--- src/rtl/rreg_file_if.sv ---
// Register-file bus: write-back writes, decode reads,
// and load scoreboard marks.
interface rreg_file_if #(
    parameter int DATA_W = 32,
    parameter int ADDR_W = 5
);
    logic              wite_Rreg;
    logic [ADDR_W-1:0] wite_Rreg_addr;
    logic [DATA_W-1:0] wite_Rreg_data;
    logic              read_Rreg1;
    logic [ADDR_W-1:0] read_Rreg1_addr;
    logic [DATA_W-1:0] read_Rreg1_data;
    logic              read_Rreg2;
    logic [ADDR_W-1:0] read_Rreg2_addr;
    logic [DATA_W-1:0] read_Rreg2_data;
    logic              mark_busy;
    logic [ADDR_W-1:0] mark_busy_addr;
    logic              busy1;
    logic              busy2;

    modport master (
        output wite_Rreg, wite_Rreg_addr, wite_Rreg_data,
        output read_Rreg1, read_Rreg1_addr,
        output read_Rreg2, read_Rreg2_addr,
        output mark_busy, mark_busy_addr,
        input  read_Rreg1_data, read_Rreg2_data,
        input  busy1, busy2
    );

    modport slave (
        input  wite_Rreg, wite_Rreg_addr, wite_Rreg_data,
        input  read_Rreg1, read_Rreg1_addr,
        input  read_Rreg2, read_Rreg2_addr,
        input  mark_busy, mark_busy_addr,
        output read_Rreg1_data, read_Rreg2_data,
        output busy1, busy2
    );
endinterface

--- src/rtl/rreg_file.sv ---
// General-purpose register file with write-to-read bypass
// and a per-register pending-load scoreboard.
module rreg_file #(
    parameter int DATA_W = 32,
    parameter int ADDR_W = 5
) (
    input logic        clk,
    input logic        rst,
    rreg_file_if.slave bus
);
    localparam int NREG = 1 << ADDR_W;

    logic [DATA_W-1:0] regs [NREG];
    logic [NREG-1:0]   busy;

    logic              wr_en;
    logic              mk_en;
    logic              hit1;
    logic              hit2;
    logic [DATA_W-1:0] rd1;
    logic [DATA_W-1:0] rd2;

    assign wr_en = bus.wite_Rreg && (bus.wite_Rreg_addr != '0);
    assign mk_en = bus.mark_busy && (bus.mark_busy_addr != '0);

    assign hit1 = bus.wite_Rreg
               && (bus.wite_Rreg_addr == bus.read_Rreg1_addr);
    assign hit2 = bus.wite_Rreg
               && (bus.wite_Rreg_addr == bus.read_Rreg2_addr);

    always_ff @(posedge clk or posedge rst) begin
        if (rst) begin
            for (int i = 0; i < NREG; i++) begin
                regs[i] <= '0;
            end
        end else if (wr_en) begin
            regs[bus.wite_Rreg_addr] <= bus.wite_Rreg_data;
        end
    end

    // Set after clear so a new load wins over the retiring one.
    always_ff @(posedge clk or posedge rst) begin
        if (rst) begin
            busy <= '0;
        end else begin
            if (wr_en) begin
                busy[bus.wite_Rreg_addr] <= 1'b0;
            end
            if (mk_en) begin
                busy[bus.mark_busy_addr] <= 1'b1;
            end
        end
    end

    always_comb begin
        rd1 = '0;
        if (!bus.read_Rreg1 || bus.read_Rreg1_addr == '0) begin
            rd1 = '0;
        end else if (hit1) begin
            rd1 = bus.wite_Rreg_data;
        end else begin
            rd1 = regs[bus.read_Rreg1_addr];
        end
    end

    always_comb begin
        rd2 = '0;
        if (!bus.read_Rreg2 || bus.read_Rreg2_addr == '0) begin
            rd2 = '0;
        end else if (hit2) begin
            rd2 = bus.wite_Rreg_data;
        end else begin
            rd2 = regs[bus.read_Rreg2_addr];
        end
    end

    assign bus.read_Rreg1_data = rd1;
    assign bus.read_Rreg2_data = rd2;

    // busy[0] never sets, so address 0 reads as not busy.
    assign bus.busy1 = bus.read_Rreg1
                    && busy[bus.read_Rreg1_addr] && !hit1;
    assign bus.busy2 = bus.read_Rreg2
                    && busy[bus.read_Rreg2_addr] && !hit2;
endmodule

--- src/flat_wrapper.sv ---
// flat-port wrapper written by rule: the top's interface ports become plain ports
module rreg_file_flat 
#(
    parameter int DATA_W = 32,
    parameter int ADDR_W = 5
)
  (clk, rst, bus_wite_Rreg, bus_wite_Rreg_addr, bus_wite_Rreg_data, bus_read_Rreg1, bus_read_Rreg1_addr, bus_read_Rreg2, bus_read_Rreg2_addr, bus_mark_busy, bus_mark_busy_addr, bus_read_Rreg1_data, bus_read_Rreg2_data, bus_busy1, bus_busy2);
  rreg_file_if #(.DATA_W(DATA_W), .ADDR_W(ADDR_W)) bus_i ();
  input logic clk;
  input logic rst;
  input wire logic [$bits(bus_i.wite_Rreg)-1:0] bus_wite_Rreg;
  input wire logic [$bits(bus_i.wite_Rreg_addr)-1:0] bus_wite_Rreg_addr;
  input wire logic [$bits(bus_i.wite_Rreg_data)-1:0] bus_wite_Rreg_data;
  input wire logic [$bits(bus_i.read_Rreg1)-1:0] bus_read_Rreg1;
  input wire logic [$bits(bus_i.read_Rreg1_addr)-1:0] bus_read_Rreg1_addr;
  input wire logic [$bits(bus_i.read_Rreg2)-1:0] bus_read_Rreg2;
  input wire logic [$bits(bus_i.read_Rreg2_addr)-1:0] bus_read_Rreg2_addr;
  input wire logic [$bits(bus_i.mark_busy)-1:0] bus_mark_busy;
  input wire logic [$bits(bus_i.mark_busy_addr)-1:0] bus_mark_busy_addr;
  output wire logic [$bits(bus_i.read_Rreg1_data)-1:0] bus_read_Rreg1_data;
  output wire logic [$bits(bus_i.read_Rreg2_data)-1:0] bus_read_Rreg2_data;
  output wire logic [$bits(bus_i.busy1)-1:0] bus_busy1;
  output wire logic [$bits(bus_i.busy2)-1:0] bus_busy2;
  assign bus_i.wite_Rreg = bus_wite_Rreg;
  assign bus_i.wite_Rreg_addr = bus_wite_Rreg_addr;
  assign bus_i.wite_Rreg_data = bus_wite_Rreg_data;
  assign bus_i.read_Rreg1 = bus_read_Rreg1;
  assign bus_i.read_Rreg1_addr = bus_read_Rreg1_addr;
  assign bus_i.read_Rreg2 = bus_read_Rreg2;
  assign bus_i.read_Rreg2_addr = bus_read_Rreg2_addr;
  assign bus_i.mark_busy = bus_mark_busy;
  assign bus_i.mark_busy_addr = bus_mark_busy_addr;
  assign bus_read_Rreg1_data = bus_i.read_Rreg1_data;
  assign bus_read_Rreg2_data = bus_i.read_Rreg2_data;
  assign bus_busy1 = bus_i.busy1;
  assign bus_busy2 = bus_i.busy2;
  rreg_file #(.DATA_W(DATA_W), .ADDR_W(ADDR_W)) u_core (.clk(clk), .rst(rst), .bus(bus_i));
endmodule
--- config.mk ---
export PLATFORM = ihp-sg13g2
export DESIGN_NAME = rreg_file_flat
export DESIGN_NICKNAME = d
export VERILOG_FILES = /design/src/rtl/rreg_file_if.sv /design/src/rtl/rreg_file.sv /design/src/flat_wrapper.sv
export SDC_FILE = /design/constraint.sdc
export NUM_CORES = 2
export LEC_CHECK = 0
export ABC_AREA = 1
export BUFFER_PORTS_ARGS = -buffer_cell sg13g2_buf_4
export CAP_MARGIN = 20
export CELL_PAD_IN_SITES_DETAIL_PLACEMENT = 1
export CELL_PAD_IN_SITES_GLOBAL_PLACEMENT = 2
export CORE_UTILIZATION = 45
export DETAILED_ROUTE_END_ITERATION = 16
export PLACE_DENSITY_LB_ADDON = 0.1
export SLEW_MARGIN = 10
export SYNTH_ARGS = -nofsm -noshare
export SYNTH_HDL_FRONTEND = slang
export SYNTH_SLANG_ARGS = --single-unit
--- constraint.sdc ---
create_clock -name clk -period 35.6 [get_ports clk]
set_clock_uncertainty 0.15 [all_clocks]
set_input_delay 3.56 -clock clk [delete_from_list [all_inputs] [get_ports clk]]
set_output_delay 3.56 -clock clk [all_outputs]
set_load 0.01 [all_outputs]
--- ihp-sg13g2_excerpts/config.mk ---
# Excerpt of ihp-sg13g2/config.mk
# A value set with ?= is a default, which the design's own settings replace.
export DONT_USE_CELLS += \
sg13g2_lgcp_1 \
sg13g2_sighold \
sg13g2_slgcp_1 \
sg13g2_dfrbp_2
export CORE_MARGIN ?= 17.5
export PLACE_DENSITY ?= 0.65
export MIN_ROUTING_LAYER    ?= Metal2
export MAX_ROUTING_LAYER    ?= Metal5
--- ihp-sg13g2_excerpts/tech.lef ---
# Excerpt of ihp-sg13g2/lef/sg13g2_tech.lef
LAYER Metal2
  TYPE ROUTING ;
  DIRECTION VERTICAL ;
  PITCH 0.48 ;
  WIDTH 0.20 ;
END Metal2
LAYER Metal3
  TYPE ROUTING ;
  DIRECTION HORIZONTAL ;
  PITCH 0.42 ;
  WIDTH 0.20 ;
END Metal3
LAYER Metal4
  TYPE ROUTING ;
  DIRECTION VERTICAL ;
  PITCH 0.48 ;
  WIDTH 0.20 ;
END Metal4
LAYER Metal5
  TYPE ROUTING ;
  DIRECTION HORIZONTAL ;
  PITCH 0.42 ;
  WIDTH 0.20 ;
END Metal5
# Excerpt of ihp-sg13g2/lef/sg13g2_stdcell.lef
SITE CoreSite
  CLASS CORE ;
  SIZE 0.48 BY 3.78 ;
END CoreSite
--- ihp-sg13g2_excerpts/setRC.tcl ---
# Excerpt of ihp-sg13g2/setRC.tcl
# kohm/um and pF/um, for estimates until the routed wires are extracted.
set_layer_rc -layer Metal2 -resistance 2.53519E-03 -capacitance 1.69121E-04
set_layer_rc -layer Metal3 -resistance 1.54329E-03 -capacitance 1.82832E-04
set_layer_rc -layer Metal4 -resistance 6.31424E-04 -capacitance 1.66454E-04
set_layer_rc -layer Metal5 -resistance 6.84051E-04 -capacitance 8.57431E-05
set_wire_rc -signal -resistance 2.07259E-03 -capacitance 1.73072E-04
set_wire_rc -clock -resistance 2.48603E-03 -capacitance 1.44812E-04
--- ihp-sg13g2_excerpts/cells.lib ---
/* Excerpt of the cell library that the flow read, with its values unchanged. Cells: for some kinds
   of gate, the type with the most instances after synthesis. It also covers part of the worst setup
   path after layout. Delay tables are given for some arcs of that path. Other cells, attributes and
   tables are omitted. */
/* ihp-sg13g2/lib/sg13g2_stdcell_typ_1p20V_25C.lib */
library (sg13g2_stdcell_typ_1p20V_25C) {
  delay_model : table_lookup;
  capacitive_load_unit (1,pf);
  leakage_power_unit : "1pW";
  time_unit : "1ns";
  voltage_unit : "1V";
  nom_temperature : 25;
  nom_voltage : 1.2;
  operating_conditions (sg13g2_stdcell_typ_1p20V_25C) {
    process : 1;
    temperature : 25;
    voltage : 1.2;
  }
  lu_table_template (TIMING_DELAY_7x7ds1) {
    variable_1 : input_net_transition;
    variable_2 : total_output_net_capacitance;
  }
  cell (sg13g2_a21oi_1) {
    area : 9.072;
    cell_leakage_power : 114.477;
    pin (Y) {
      direction : "output";
      function : "!((A1*A2)+B1)";
      max_capacitance : 0.3;
      timing () {
        related_pin : "A2";
        timing_sense : negative_unate;
        timing_type : combinational;
        cell_fall (TIMING_DELAY_7x7ds1) {
          index_1 ("0.0186, 0.0966, 0.174, 0.3294, 0.6408, 1.263, 2.5074");
          index_2 ("0.001, 0.0234, 0.039, 0.0648, 0.108, 0.18, 0.3");
          values ( \
            "0.0437264, 0.138243, 0.202253, 0.307777, 0.484323, 0.777835, 1.26719", \
            "0.0725252, 0.175583, 0.240124, 0.345771, 0.522307, 0.816419, 1.30523", \
            "0.0914559, 0.207923, 0.275062, 0.381905, 0.558629, 0.85247, 1.34211", \
            "0.117786, 0.261257, 0.336195, 0.449849, 0.629933, 0.924408, 1.41415", \
            "0.153592, 0.344823, 0.436272, 0.566693, 0.762833, 1.06775, 1.55973", \
            "0.200996, 0.46861, 0.587389, 0.752247, 0.983912, 1.32493, 1.84301", \
            "0.265774, 0.637842, 0.805929, 1.027, 1.32473, 1.73945, 2.33171" \
          );
        }
      }
    }
    pin (A1) {
      direction : "input";
      capacitance : 0.00301392;
      rise_capacitance : 0.00298592;
      fall_capacitance : 0.00304192;
    }
    pin (A2) {
      direction : "input";
      capacitance : 0.00304949;
      rise_capacitance : 0.00309582;
      fall_capacitance : 0.00300316;
    }
    pin (B1) {
      direction : "input";
      capacitance : 0.00287829;
      rise_capacitance : 0.0029488;
      fall_capacitance : 0.00280779;
    }
  }
  cell (sg13g2_dfrbpq_1) {
    area : 48.9888;
    cell_leakage_power : 510.516;
    pin (Q) {
      direction : "output";
      function : "IQ";
      max_capacitance : 0.3;
    }
    pin (CLK) {
      direction : "input";
      capacitance : 0.00276968;
      rise_capacitance : 0.00296935;
      fall_capacitance : 0.00253673;
    }
    pin (D) {
      direction : "input";
      capacitance : 0.00141962;
      rise_capacitance : 0.00140953;
      fall_capacitance : 0.00142972;
    }
    pin (RESET_B) {
      direction : "input";
      capacitance : 0.00508666;
      rise_capacitance : 0.00509659;
      fall_capacitance : 0.00507838;
    }
    ff (IQ,IQN) {
      clear : "RESET_B'";
      clocked_on : "CLK";
      next_state : "D";
    }
  }
  cell (sg13g2_inv_1) {
    area : 5.4432;
    cell_leakage_power : 63.0032;
    pin (Y) {
      direction : "output";
      function : "!(A)";
      max_capacitance : 0.3;
    }
    pin (A) {
      direction : "input";
      capacitance : 0.00286745;
      rise_capacitance : 0.0029192;
      fall_capacitance : 0.00281571;
    }
  }
  cell (sg13g2_nand2_1) {
    area : 7.2576;
    cell_leakage_power : 81.2456;
    pin (Y) {
      direction : "output";
      function : "!(A*B)";
      max_capacitance : 0.3;
      timing () {
        related_pin : "A";
        timing_sense : negative_unate;
        timing_type : combinational;
        cell_fall (TIMING_DELAY_7x7ds1) {
          index_1 ("0.0186, 0.0966, 0.174, 0.3294, 0.6408, 1.263, 2.5074");
          index_2 ("0.001, 0.0234, 0.039, 0.0648, 0.108, 0.18, 0.3");
          values ( \
            "0.0301493, 0.124142, 0.187883, 0.29313, 0.469409, 0.762919, 1.25192", \
            "0.0529312, 0.165599, 0.230177, 0.335584, 0.511926, 0.805905, 1.2946", \
            "0.0657727, 0.201198, 0.27019, 0.377409, 0.55381, 0.84744, 1.33675", \
            "0.083334, 0.257155, 0.338092, 0.455491, 0.636576, 0.930417, 1.41947", \
            "0.108238, 0.339725, 0.442995, 0.58445, 0.789091, 1.09727, 1.58804", \
            "0.142924, 0.458353, 0.594399, 0.778627, 1.03151, 1.38982, 1.91688", \
            "0.191579, 0.617376, 0.80621, 1.05328, 1.38733, 1.84044, 2.47157" \
          );
        }
      }
    }
    pin (A) {
      direction : "input";
      capacitance : 0.00288593;
      rise_capacitance : 0.00292764;
      fall_capacitance : 0.00284422;
    }
    pin (B) {
      direction : "input";
      capacitance : 0.00297812;
      rise_capacitance : 0.00309603;
      fall_capacitance : 0.0028602;
    }
  }
  cell (sg13g2_nor3_1) {
    area : 9.072;
    pin (Y) {
      direction : "output";
      function : "!(A+B+C)";
      max_capacitance : 0.3;
      timing () {
        related_pin : "C";
        timing_sense : negative_unate;
        timing_type : combinational;
        cell_rise (TIMING_DELAY_7x7ds1) {
          index_1 ("0.0186, 0.0966, 0.174, 0.3294, 0.6408, 1.263, 2.5074");
          index_2 ("0.001, 0.0234, 0.039, 0.0648, 0.108, 0.18, 0.3");
          values ( \
            "0.05497, 0.255903, 0.392517, 0.618077, 0.995398, 1.62475, 2.67217", \
            "0.079928, 0.28532, 0.42247, 0.648649, 1.02742, 1.6559, 2.70405", \
            "0.0963977, 0.315647, 0.452484, 0.678887, 1.0568, 1.68655, 2.73439", \
            "0.11943, 0.375461, 0.516709, 0.74326, 1.12112, 1.75048, 2.79877", \
            "0.152682, 0.473243, 0.633798, 0.873176, 1.25466, 1.88333, 2.93113", \
            "0.200094, 0.611651, 0.809913, 1.09075, 1.50509, 2.14683, 3.19143", \
            "0.268871, 0.802406, 1.05985, 1.41127, 1.91209, 2.6306, 3.7215" \
          );
        }
      }
    }
    pin (A) {
      direction : "input";
      capacitance : 0.00301098;
      rise_capacitance : 0.00297013;
      fall_capacitance : 0.00305182;
    }
    pin (B) {
      direction : "input";
      capacitance : 0.00302226;
      rise_capacitance : 0.00301265;
      fall_capacitance : 0.00303188;
    }
    pin (C) {
      direction : "input";
      capacitance : 0.00289876;
      rise_capacitance : 0.00297618;
      fall_capacitance : 0.00282134;
    }
  }
  cell (sg13g2_o21ai_1) {
    area : 9.072;
    cell_leakage_power : 126.64;
    pin (Y) {
      direction : "output";
      function : "!((A1+A2)*B1)";
      max_capacitance : 0.3;
    }
    pin (A1) {
      direction : "input";
      capacitance : 0.00337155;
      rise_capacitance : 0.00346418;
      fall_capacitance : 0.00327892;
    }
    pin (A2) {
      direction : "input";
      capacitance : 0.0033406;
      rise_capacitance : 0.00352754;
      fall_capacitance : 0.00315366;
    }
    pin (B1) {
      direction : "input";
      capacitance : 0.00320963;
      rise_capacitance : 0.00329962;
      fall_capacitance : 0.00311964;
    }
  }
}
After elaboration in Yosys (flattened, before gate mapping)
Cells that the tools add are included.
{ "word_totals": {"reg_bits": 1056, "output_inout_bits": 66, "word_cells": 95} }
{ "classes": {"order_cmp": 10, "eq_ne": 2, "muxes": 23, "n_bitwise": 6, "n_reduce_logical": 21} }
{ "ops": {"columns": ["cell", "count"], "rows": [
  ["bitwise mux 1024 bit", 1],
  ["two-way mux 32 bit", 11],
  ["binary-select mux 32 bit (select 5 bit)", 2],
  ["demux 32 bit (select 5 bit)", 1],
  ["bitwise AND 32 bit", 1],
  ["NOT 32 bit", 1],
  ["bitwise OR 32 bit", 1],
  ["less-than comparator 5 x 6 -> 1 bit, second input constant", 4],
  ["greater-or-equal comparator 6 bit, second input constant", 3],
  ["NOT 5 -> 6 bit", 3],
  ["logical AND 1 bit", 11],
  ["binary-select mux 1 bit (select 5 bit)", 2],
  ["demux 1 bit (select 5 bit)", 2],
  ["== test 5 bit", 2],
  ["greater-or-equal comparator 5 x 1 -> 1 bit, second input constant", 2],
  ["zero test 5 bit", 2],
  ["nonzero test 5 bit", 2],
  ["less-than comparator 6 x 1 -> 1 bit, second input constant", 1],
  ["zero test 1 bit", 4],
  ["two-way mux 1 bit", 4],
  ["logical OR 1 bit", 2]
]} }

Logic depth before layout (Yosys ltp)
{ "depth": {"depth_word": 9, "mapped_depth": 14, "ltp_nobuf": 12} }

Worst setup path after synthesis
No wires, ideal clock.
{ "synth_path": {"path_kind": "input to output", "from": "in bus_read_Rreg1_addr[0]", "to": "out bus_busy1", "arrival_time_ps": 4370, "required_ps": 31890, "setup_slack_ps": 27520, "path_stages": 13, "n_path_buf": 5, "cell_sequence": "buf_8 > inv_4 > nor2_2 > buf_8 > buf_16 > buf_16 > buf_16 > nand2_1 > a21oi_2 > nor3_2 > nand2_1 > nand3_1 > nor2b_1"} }
{ "synth_between": {"elab_chain_cells": 4, "word_cells_on_any_way": 7} }
{ "synth_rtl": {"columns": ["item", "line", "text"], "rows": [
  ["from (decl)", "flat_wrapper.sv:15", "input wire logic [$bits(bus_i.read_Rreg1_addr)-1:0] bus_read_Rreg1_addr;"],
  ["binary-select mux 1 bit (select 5 bit) or == test 5 bit (tied branches)", "rreg_file.sv:82, rreg_file.sv:27", null],
  ["two-way mux 1 bit (implied by the code) or logical AND 1 bit (tied branches)", "rreg_file.sv:82, rreg_file.sv:27", null],
  ["logical AND 1 bit or zero test 1 bit (tied branches)", "rreg_file.sv:82", "&& busy[bus.read_Rreg1_addr] && !hit1;"],
  ["logical AND 1 bit (*)", "rreg_file.sv:82", null],
  ["to (decl)", "flat_wrapper.sv:22", "output wire logic [$bits(bus_i.busy1)-1:0] bus_busy1;"]
]} }
Mark *: on every way between the ends. The rest lies on a longest branch, timed or not. The select of a mux whose other input is x is not followed.

Worst setup path after layout
{ "layout_path": {"from": "in bus_read_Rreg1_addr[0]", "to": "out bus_read_Rreg1_data[30]"} }
{ "layout_between": {"elab_chain_cells": 6, "word_cells_on_any_way": 10} }
{ "layout_rtl": {"columns": ["item", "line", "text"], "rows": [
  ["NOT 5 -> 6 bit (implied by the code)", "rreg_file.sv:62", "rd1 = regs[bus.read_Rreg1_addr];"],
  ["binary-select mux 32 bit (select 5 bit)", "rreg_file.sv:62", null],
  ["two-way mux 32 bit (implied by the code) (2 in series)", "rreg_file.sv:62", null],
  ["two-way mux 32 bit", "rreg_file.sv:59", "end else if (hit1) begin"],
  ["two-way mux 32 bit (*)", "rreg_file.sv:57", "if (!bus.read_Rreg1 || bus.read_Rreg1_addr == '0) begin"],
  ["to (decl)", "flat_wrapper.sv:20", "output wire logic [$bits(bus_i.read_Rreg1_data)-1:0] bus_read_Rreg1_data;"]
]} }
Marked as above.

The excerpt's cells in the synthesized netlist
{ "synth_cell_usage": {"columns": ["cell_type", "count", "total_area_um2"], "rows": [
  ["nand2_1", 2045, 14841.8],
  ["o21ai_1", 1574, 14279.3],
  ["dfrbpq_1", 1023, 50115.5],
  ["a21oi_1", 696, 6314.1],
  ["inv_1", 594, 3233.3],
  ["nor3_1", 43, 390.1],
  ["types not in the excerpt (27)", 2242, 27932.3],
  ["total", 8217, 117106.4]
]} }

Worst setup path after layout, arc by arc
Loads are pin plus wire capacitance. Wire resistance can move a delay away from a plain table lookup.
{ "layout_launch": {"path_kind": "input to output", "port_arrival_ns": 3.5600} }
{ "layout_arcs": {"columns": ["cell_type", "arc", "edges", "input_wire_delay_ns", "input_slew_ns", "fanout", "load_cap_pF", "cell_delay_ns", "t_out_ns"], "rows": [
  ["buf_4", "A->X", "rise->rise", 0.0001, 0.0001, 3, 0.0329, 0.0866, 3.6466],
  ["buf_1", "A->X", "rise->rise", 0.0008, 0.0472, 8, 0.1101, 0.3668, 4.0142],
  ["buf_1", "A->X", "rise->rise", 0.0051, 0.4497, 8, 0.0436, 0.2764, 4.2957],
  ["buf_1", "A->X", "rise->rise", 0.0009, 0.1840, 8, 0.0518, 0.2509, 4.5476],
  ["buf_1", "A->X", "rise->rise", 0.0016, 0.2158, 8, 0.0496, 0.2515, 4.8007],
  ["buf_1", "A->X", "rise->rise", 0.0017, 0.2072, 7, 0.0415, 0.2275, 5.0298],
  ["buf_1", "A->X", "rise->rise", 0.0012, 0.1748, 6, 0.0312, 0.1924, 5.2235],
  ["buf_1", "A->X", "rise->rise", 0.0003, 0.1333, 5, 0.0561, 0.2493, 5.4732],
  ["buf_1", "A->X", "rise->rise", 0.0027, 0.2329, 8, 0.0479, 0.2509, 5.7268],
  ["buf_1", "A->X", "rise->rise", 0.0007, 0.2005, 8, 0.0373, 0.2147, 5.9422],
  ["a21oi_1", "A2->Y", "rise->fall", 0.0001, 0.1578, 1, 0.0042, 0.1037, 6.0460],
  ["o21ai_1", "B1->Y", "fall->rise", 0.0000, 0.0673, 1, 0.0038, 0.0522, 6.0982],
  ["a21oi_1", "A2->Y", "rise->fall", 0.0000, 0.0861, 1, 0.0037, 0.0811, 6.1793],
  ["nor3_1", "C->Y", "fall->rise", 0.0000, 0.0835, 1, 0.0068, 0.1286, 6.3080],
  ["nand2_1", "A->Y", "rise->fall", 0.0001, 0.1366, 1, 0.0052, 0.0829, 6.3910],
  ["nand2_1", "A->Y", "fall->rise", 0.0000, 0.0601, 1, 0.0180, 0.0911, 6.4821],
  ["a21oi_1", "A1->Y", "rise->fall", 0.0006, 0.0900, 1, 0.0067, 0.0930, 6.5758],
  ["buf_4", "A->X", "fall->fall", 0.0001, 0.0718, 1, 0.0156, 0.0981, 6.6739]
]} }
{ "layout_capture": {"arrival_time_ns": 6.6742, "required_ns": 31.8900, "setup_slack_ns": 25.2158} }

==> run_results.csv <==
group,metric,value,unit
die,tapCellCount,0,
setup_path,endpoint_kind,"output port",
logic_synthesis,synth_warnings,1,
min_path,hp-class,"register to register",
cells_and_area,nets,9008,
logic_synthesis,syn_nets,8275,
timing,setup_viol,0,
die,ios,124,
setup_path,worstReg2RegEnd,"u_core.regs[894]",
logic_synthesis,netlist_instances,8217,
logic_synthesis,synth_mux_area_share,0,%
setup_path,startpoint,"bus_read_Rreg1_addr[0]",
logic_synthesis,synth-xor-area-share,0.06197,%
clock_tree,numCtsBuffers,177,
clock_tree,cts_setup_buffers,0,
die,die_y,545.1,um
die,fp-row-count,134,
min_path,whs_path_depth,2,
logic_synthesis,ys_seq_elements,1023,
setup_path,reg2regPathDepth,2,
logic_synthesis,yosysTopAreaCellShare,42.79,%
logic_synthesis,yosysSeqAreaShare,42.79,%
setup_path,worst_setup_path_start_kind,"primary input",
logic_synthesis,synthFlopType,"dfrbpq_1",
logic_synthesis,avgSynthCellArea,14.25,um^2
global_routing,grt_util_all_layers,15.61,%
placement,dpl_cell_area,0.1134,mm^2
route,drt-wirelength-per-cell,41.18,um
placement,routabilityCongestion,0.5248,
clock_tree,cts-root-buf,"buf_16",
die,die_width,545.1,um
timing,worst_slew_pin_slew,994.7,ps
clock_tree,path_clk_slew,20,ps
setup_path,cp_max_fo,8,
clock_tree,postCtsResizedCells,0,
logic_synthesis,ys_types,33,
route,first_pass_iters,5,
power_and_ir_drop,power_leakage,8.344,uW
clock_tree,cts_max_path_buffers,4,
run_status,status,"finished, violations left",
clock_tree,cts_tree,"built",
power_and_ir_drop,fin_total_pwr,3498,uW
setup_path,worst_ep_required_time,31890,ps
die,dieArea,0.2972,mm^2
timing,tns,0,ps
setup_path,r2r_slack,34940,ps
die,core_area,0.2582,mm^2
timing,fin_crit,10380,ps
clock_tree,clock_latency,430,ps
setup_path,timing.rr.start,"u_core.regs[894]",
timing,rsz0062_at_grt,"no",
timing,drv_fanout,1,
logic_synthesis,yosys.area_share.simple,23.01,%
cells_and_area,drive_gt1_share,4.593,%
route,drt_iter0_markers,4039,
global_routing,grt_antenna_before_repair,4,
clock_tree,cts.sinks,1023,
logic_synthesis,synth_top_area_cell,"dfrbpq_1",
die,start_util,45.36,%
logic_synthesis,synth_comb_area_leader,"simple AND/OR/NAND/NOR gates",
timing,fmax,96.30,MHz
route,routed-via-count,61880,
global_routing,grt_first_pass_wirelength,522800,um
clock_tree,htreeDepth,5,
timing,min_period_over_period,29.17,%
timing,slew-limit-headroom,60.33,%
timing,hold_ws,138.5,ps
power_and_ir_drop,p_per_area,28.81,mW/mm^2
timing,hold_violations,0,
logic_synthesis,yosys-top-cells-area,"dfrbpq_1 43%, nand2_1 13%, o21ai_1 12%",
logic_synthesis,synth_compound_area_share,18.91,%
logic_synthesis,syn-cell-area,0.1171,mm^2
power_and_ir_drop,vdd.ir_drop.worst,1.654,mV
global_routing,grt_max_degree,17,
cells_and_area,utilization,47.03,%
job,maxCapViolCount,0,
placement,dp_hpwl,287400,um
clock_tree,postCtsHoldBufs,0,
route,routed_wl,368600,um
setup_path,endpoint,"bus_read_Rreg1_data[30]",
timing,final_max_slew_viol_count,0,
setup_path,worstSetupPathType,"primary input to output port",
route,ant_nets,0,
cells_and_area,antenna_cells,0,
run_status,violations,"max-fanout violations",
cells_and_area,final_area,0.1214,mm^2
placement,io_buffers,123,
route,vias_per_cell,6.914,
route,drcViolationCount,0,
setup_path,worstPathArrival,6670,ps
global_routing,grt.overflow.total,0,
cells_and_area,areaGrowthSynthToFinish,3.689,%
global_routing,grt_pass1_vias,62270,
==> state kept, by name, indices dropped and copies added, names as in the netlist <==
signal	cells
u_core.regs	992
u_core.busy	31
==> cell usage after synthesis (9+ instances only) <==
cell type  count
buf_16        40
nor3_1        43
nand3b_1      10
inv_1        594
nor2_2        17
and2_1        11
buf_2         90
nand3_1      755
nand2_2       39
o21ai_1     1574
nor3_2        11
buf_4        189
a21o_1        14
buf_1        131
a21oi_1      696
nor2b_1       45
a22oi_1      107
nor2_1       153
a21oi_2       14
nand2_1     2045
buf_8        341
nand2b_1     235
nor2b_2        9
inv_4          9
dfrbpq_1    1023
==> layer usage <==
layer	part of all wire, %	wire length, um	vias to the layer above	track usage, %
Metal1	-	-	29330	-
Metal2	47	172500	30600	35.03
Metal3	49	179600	1894	27.49
Metal4	4.2	15480	54	0.3379
Metal5	0.27	999	-	0.09815
==> power by group <==
| part | switching (uW) | total [uW] | internal [uW] |
|---|---|---|---|
| Clock | 387 | 1120 | 724 |
| Combinational | 282 | 439 | 157 |
| Sequential | 104 | 1940 | 1840 |
==> worst max-delay path, stage by stage <==
cell     delay (ps)
buf_4            90
buf_1           370
buf_1           280
buf_1           250
buf_1           250
buf_1           230
buf_1           190
buf_1           250
buf_1           250
buf_1           210
a21oi_1         100
o21ai_1          50
a21oi_1          80
nor3_1          130
nand2_1          80
nand2_1          90
a21oi_1          90
buf_4           100
==> cell families after synthesis <==
logic type / after synthesis
xor gates and xnor gates: 5
buffers and inverters: 1404
AOI/OAI and AO/OA: 2406
DFF: 1023
and+or+nand+nor: 3379
==> how the worst min path moves through the flow <==
stage	from	to	slack [ps]
after floorplan	u_core.regs[169]	u_core.regs[169]	120
after global placement	u_core.regs[653]	u_core.regs[653]	130
after detailed placement	u_core.regs[386]	u_core.regs[386]	130
after CTS	u_core.regs[717]	u_core.regs[717]	140
after global routing	u_core.regs[656]	u_core.regs[656]	150
final	u_core.regs[393]	u_core.regs[393]	140
==> metrics by stage <==
step                setup WS, ps  cells
floorplan                  14560   8217
global placement           25390   8771
detailed placement         25310   8771
CTS                        25300   8949
global route               25030   8949
finish                     25220   8949
==> final cells by class <==
cell class	count	area [um^2]
Multi-Input combinational cell	5790	49170
Inverter	613	3458
Timing Repair Buffer	1345	10650
Clock inverter	1	5.443
Clock buffer	177	8029
Fill cell	18410	136800
Sequential cell	1023	50120
==> layout by cell type, fill, tap and decap left out, types with 123 or more instances in the layout <==
cell,n
buf_1,1222
nand2_1,2045
nor2_1,153
dfrbpq_1,1023
a21oi_1,696
nand2b_1,235
buf_16,177
buf_4,123
nand3_1,755
o21ai_1,1574
inv_1,595
(Power assumes the default switching activity.)
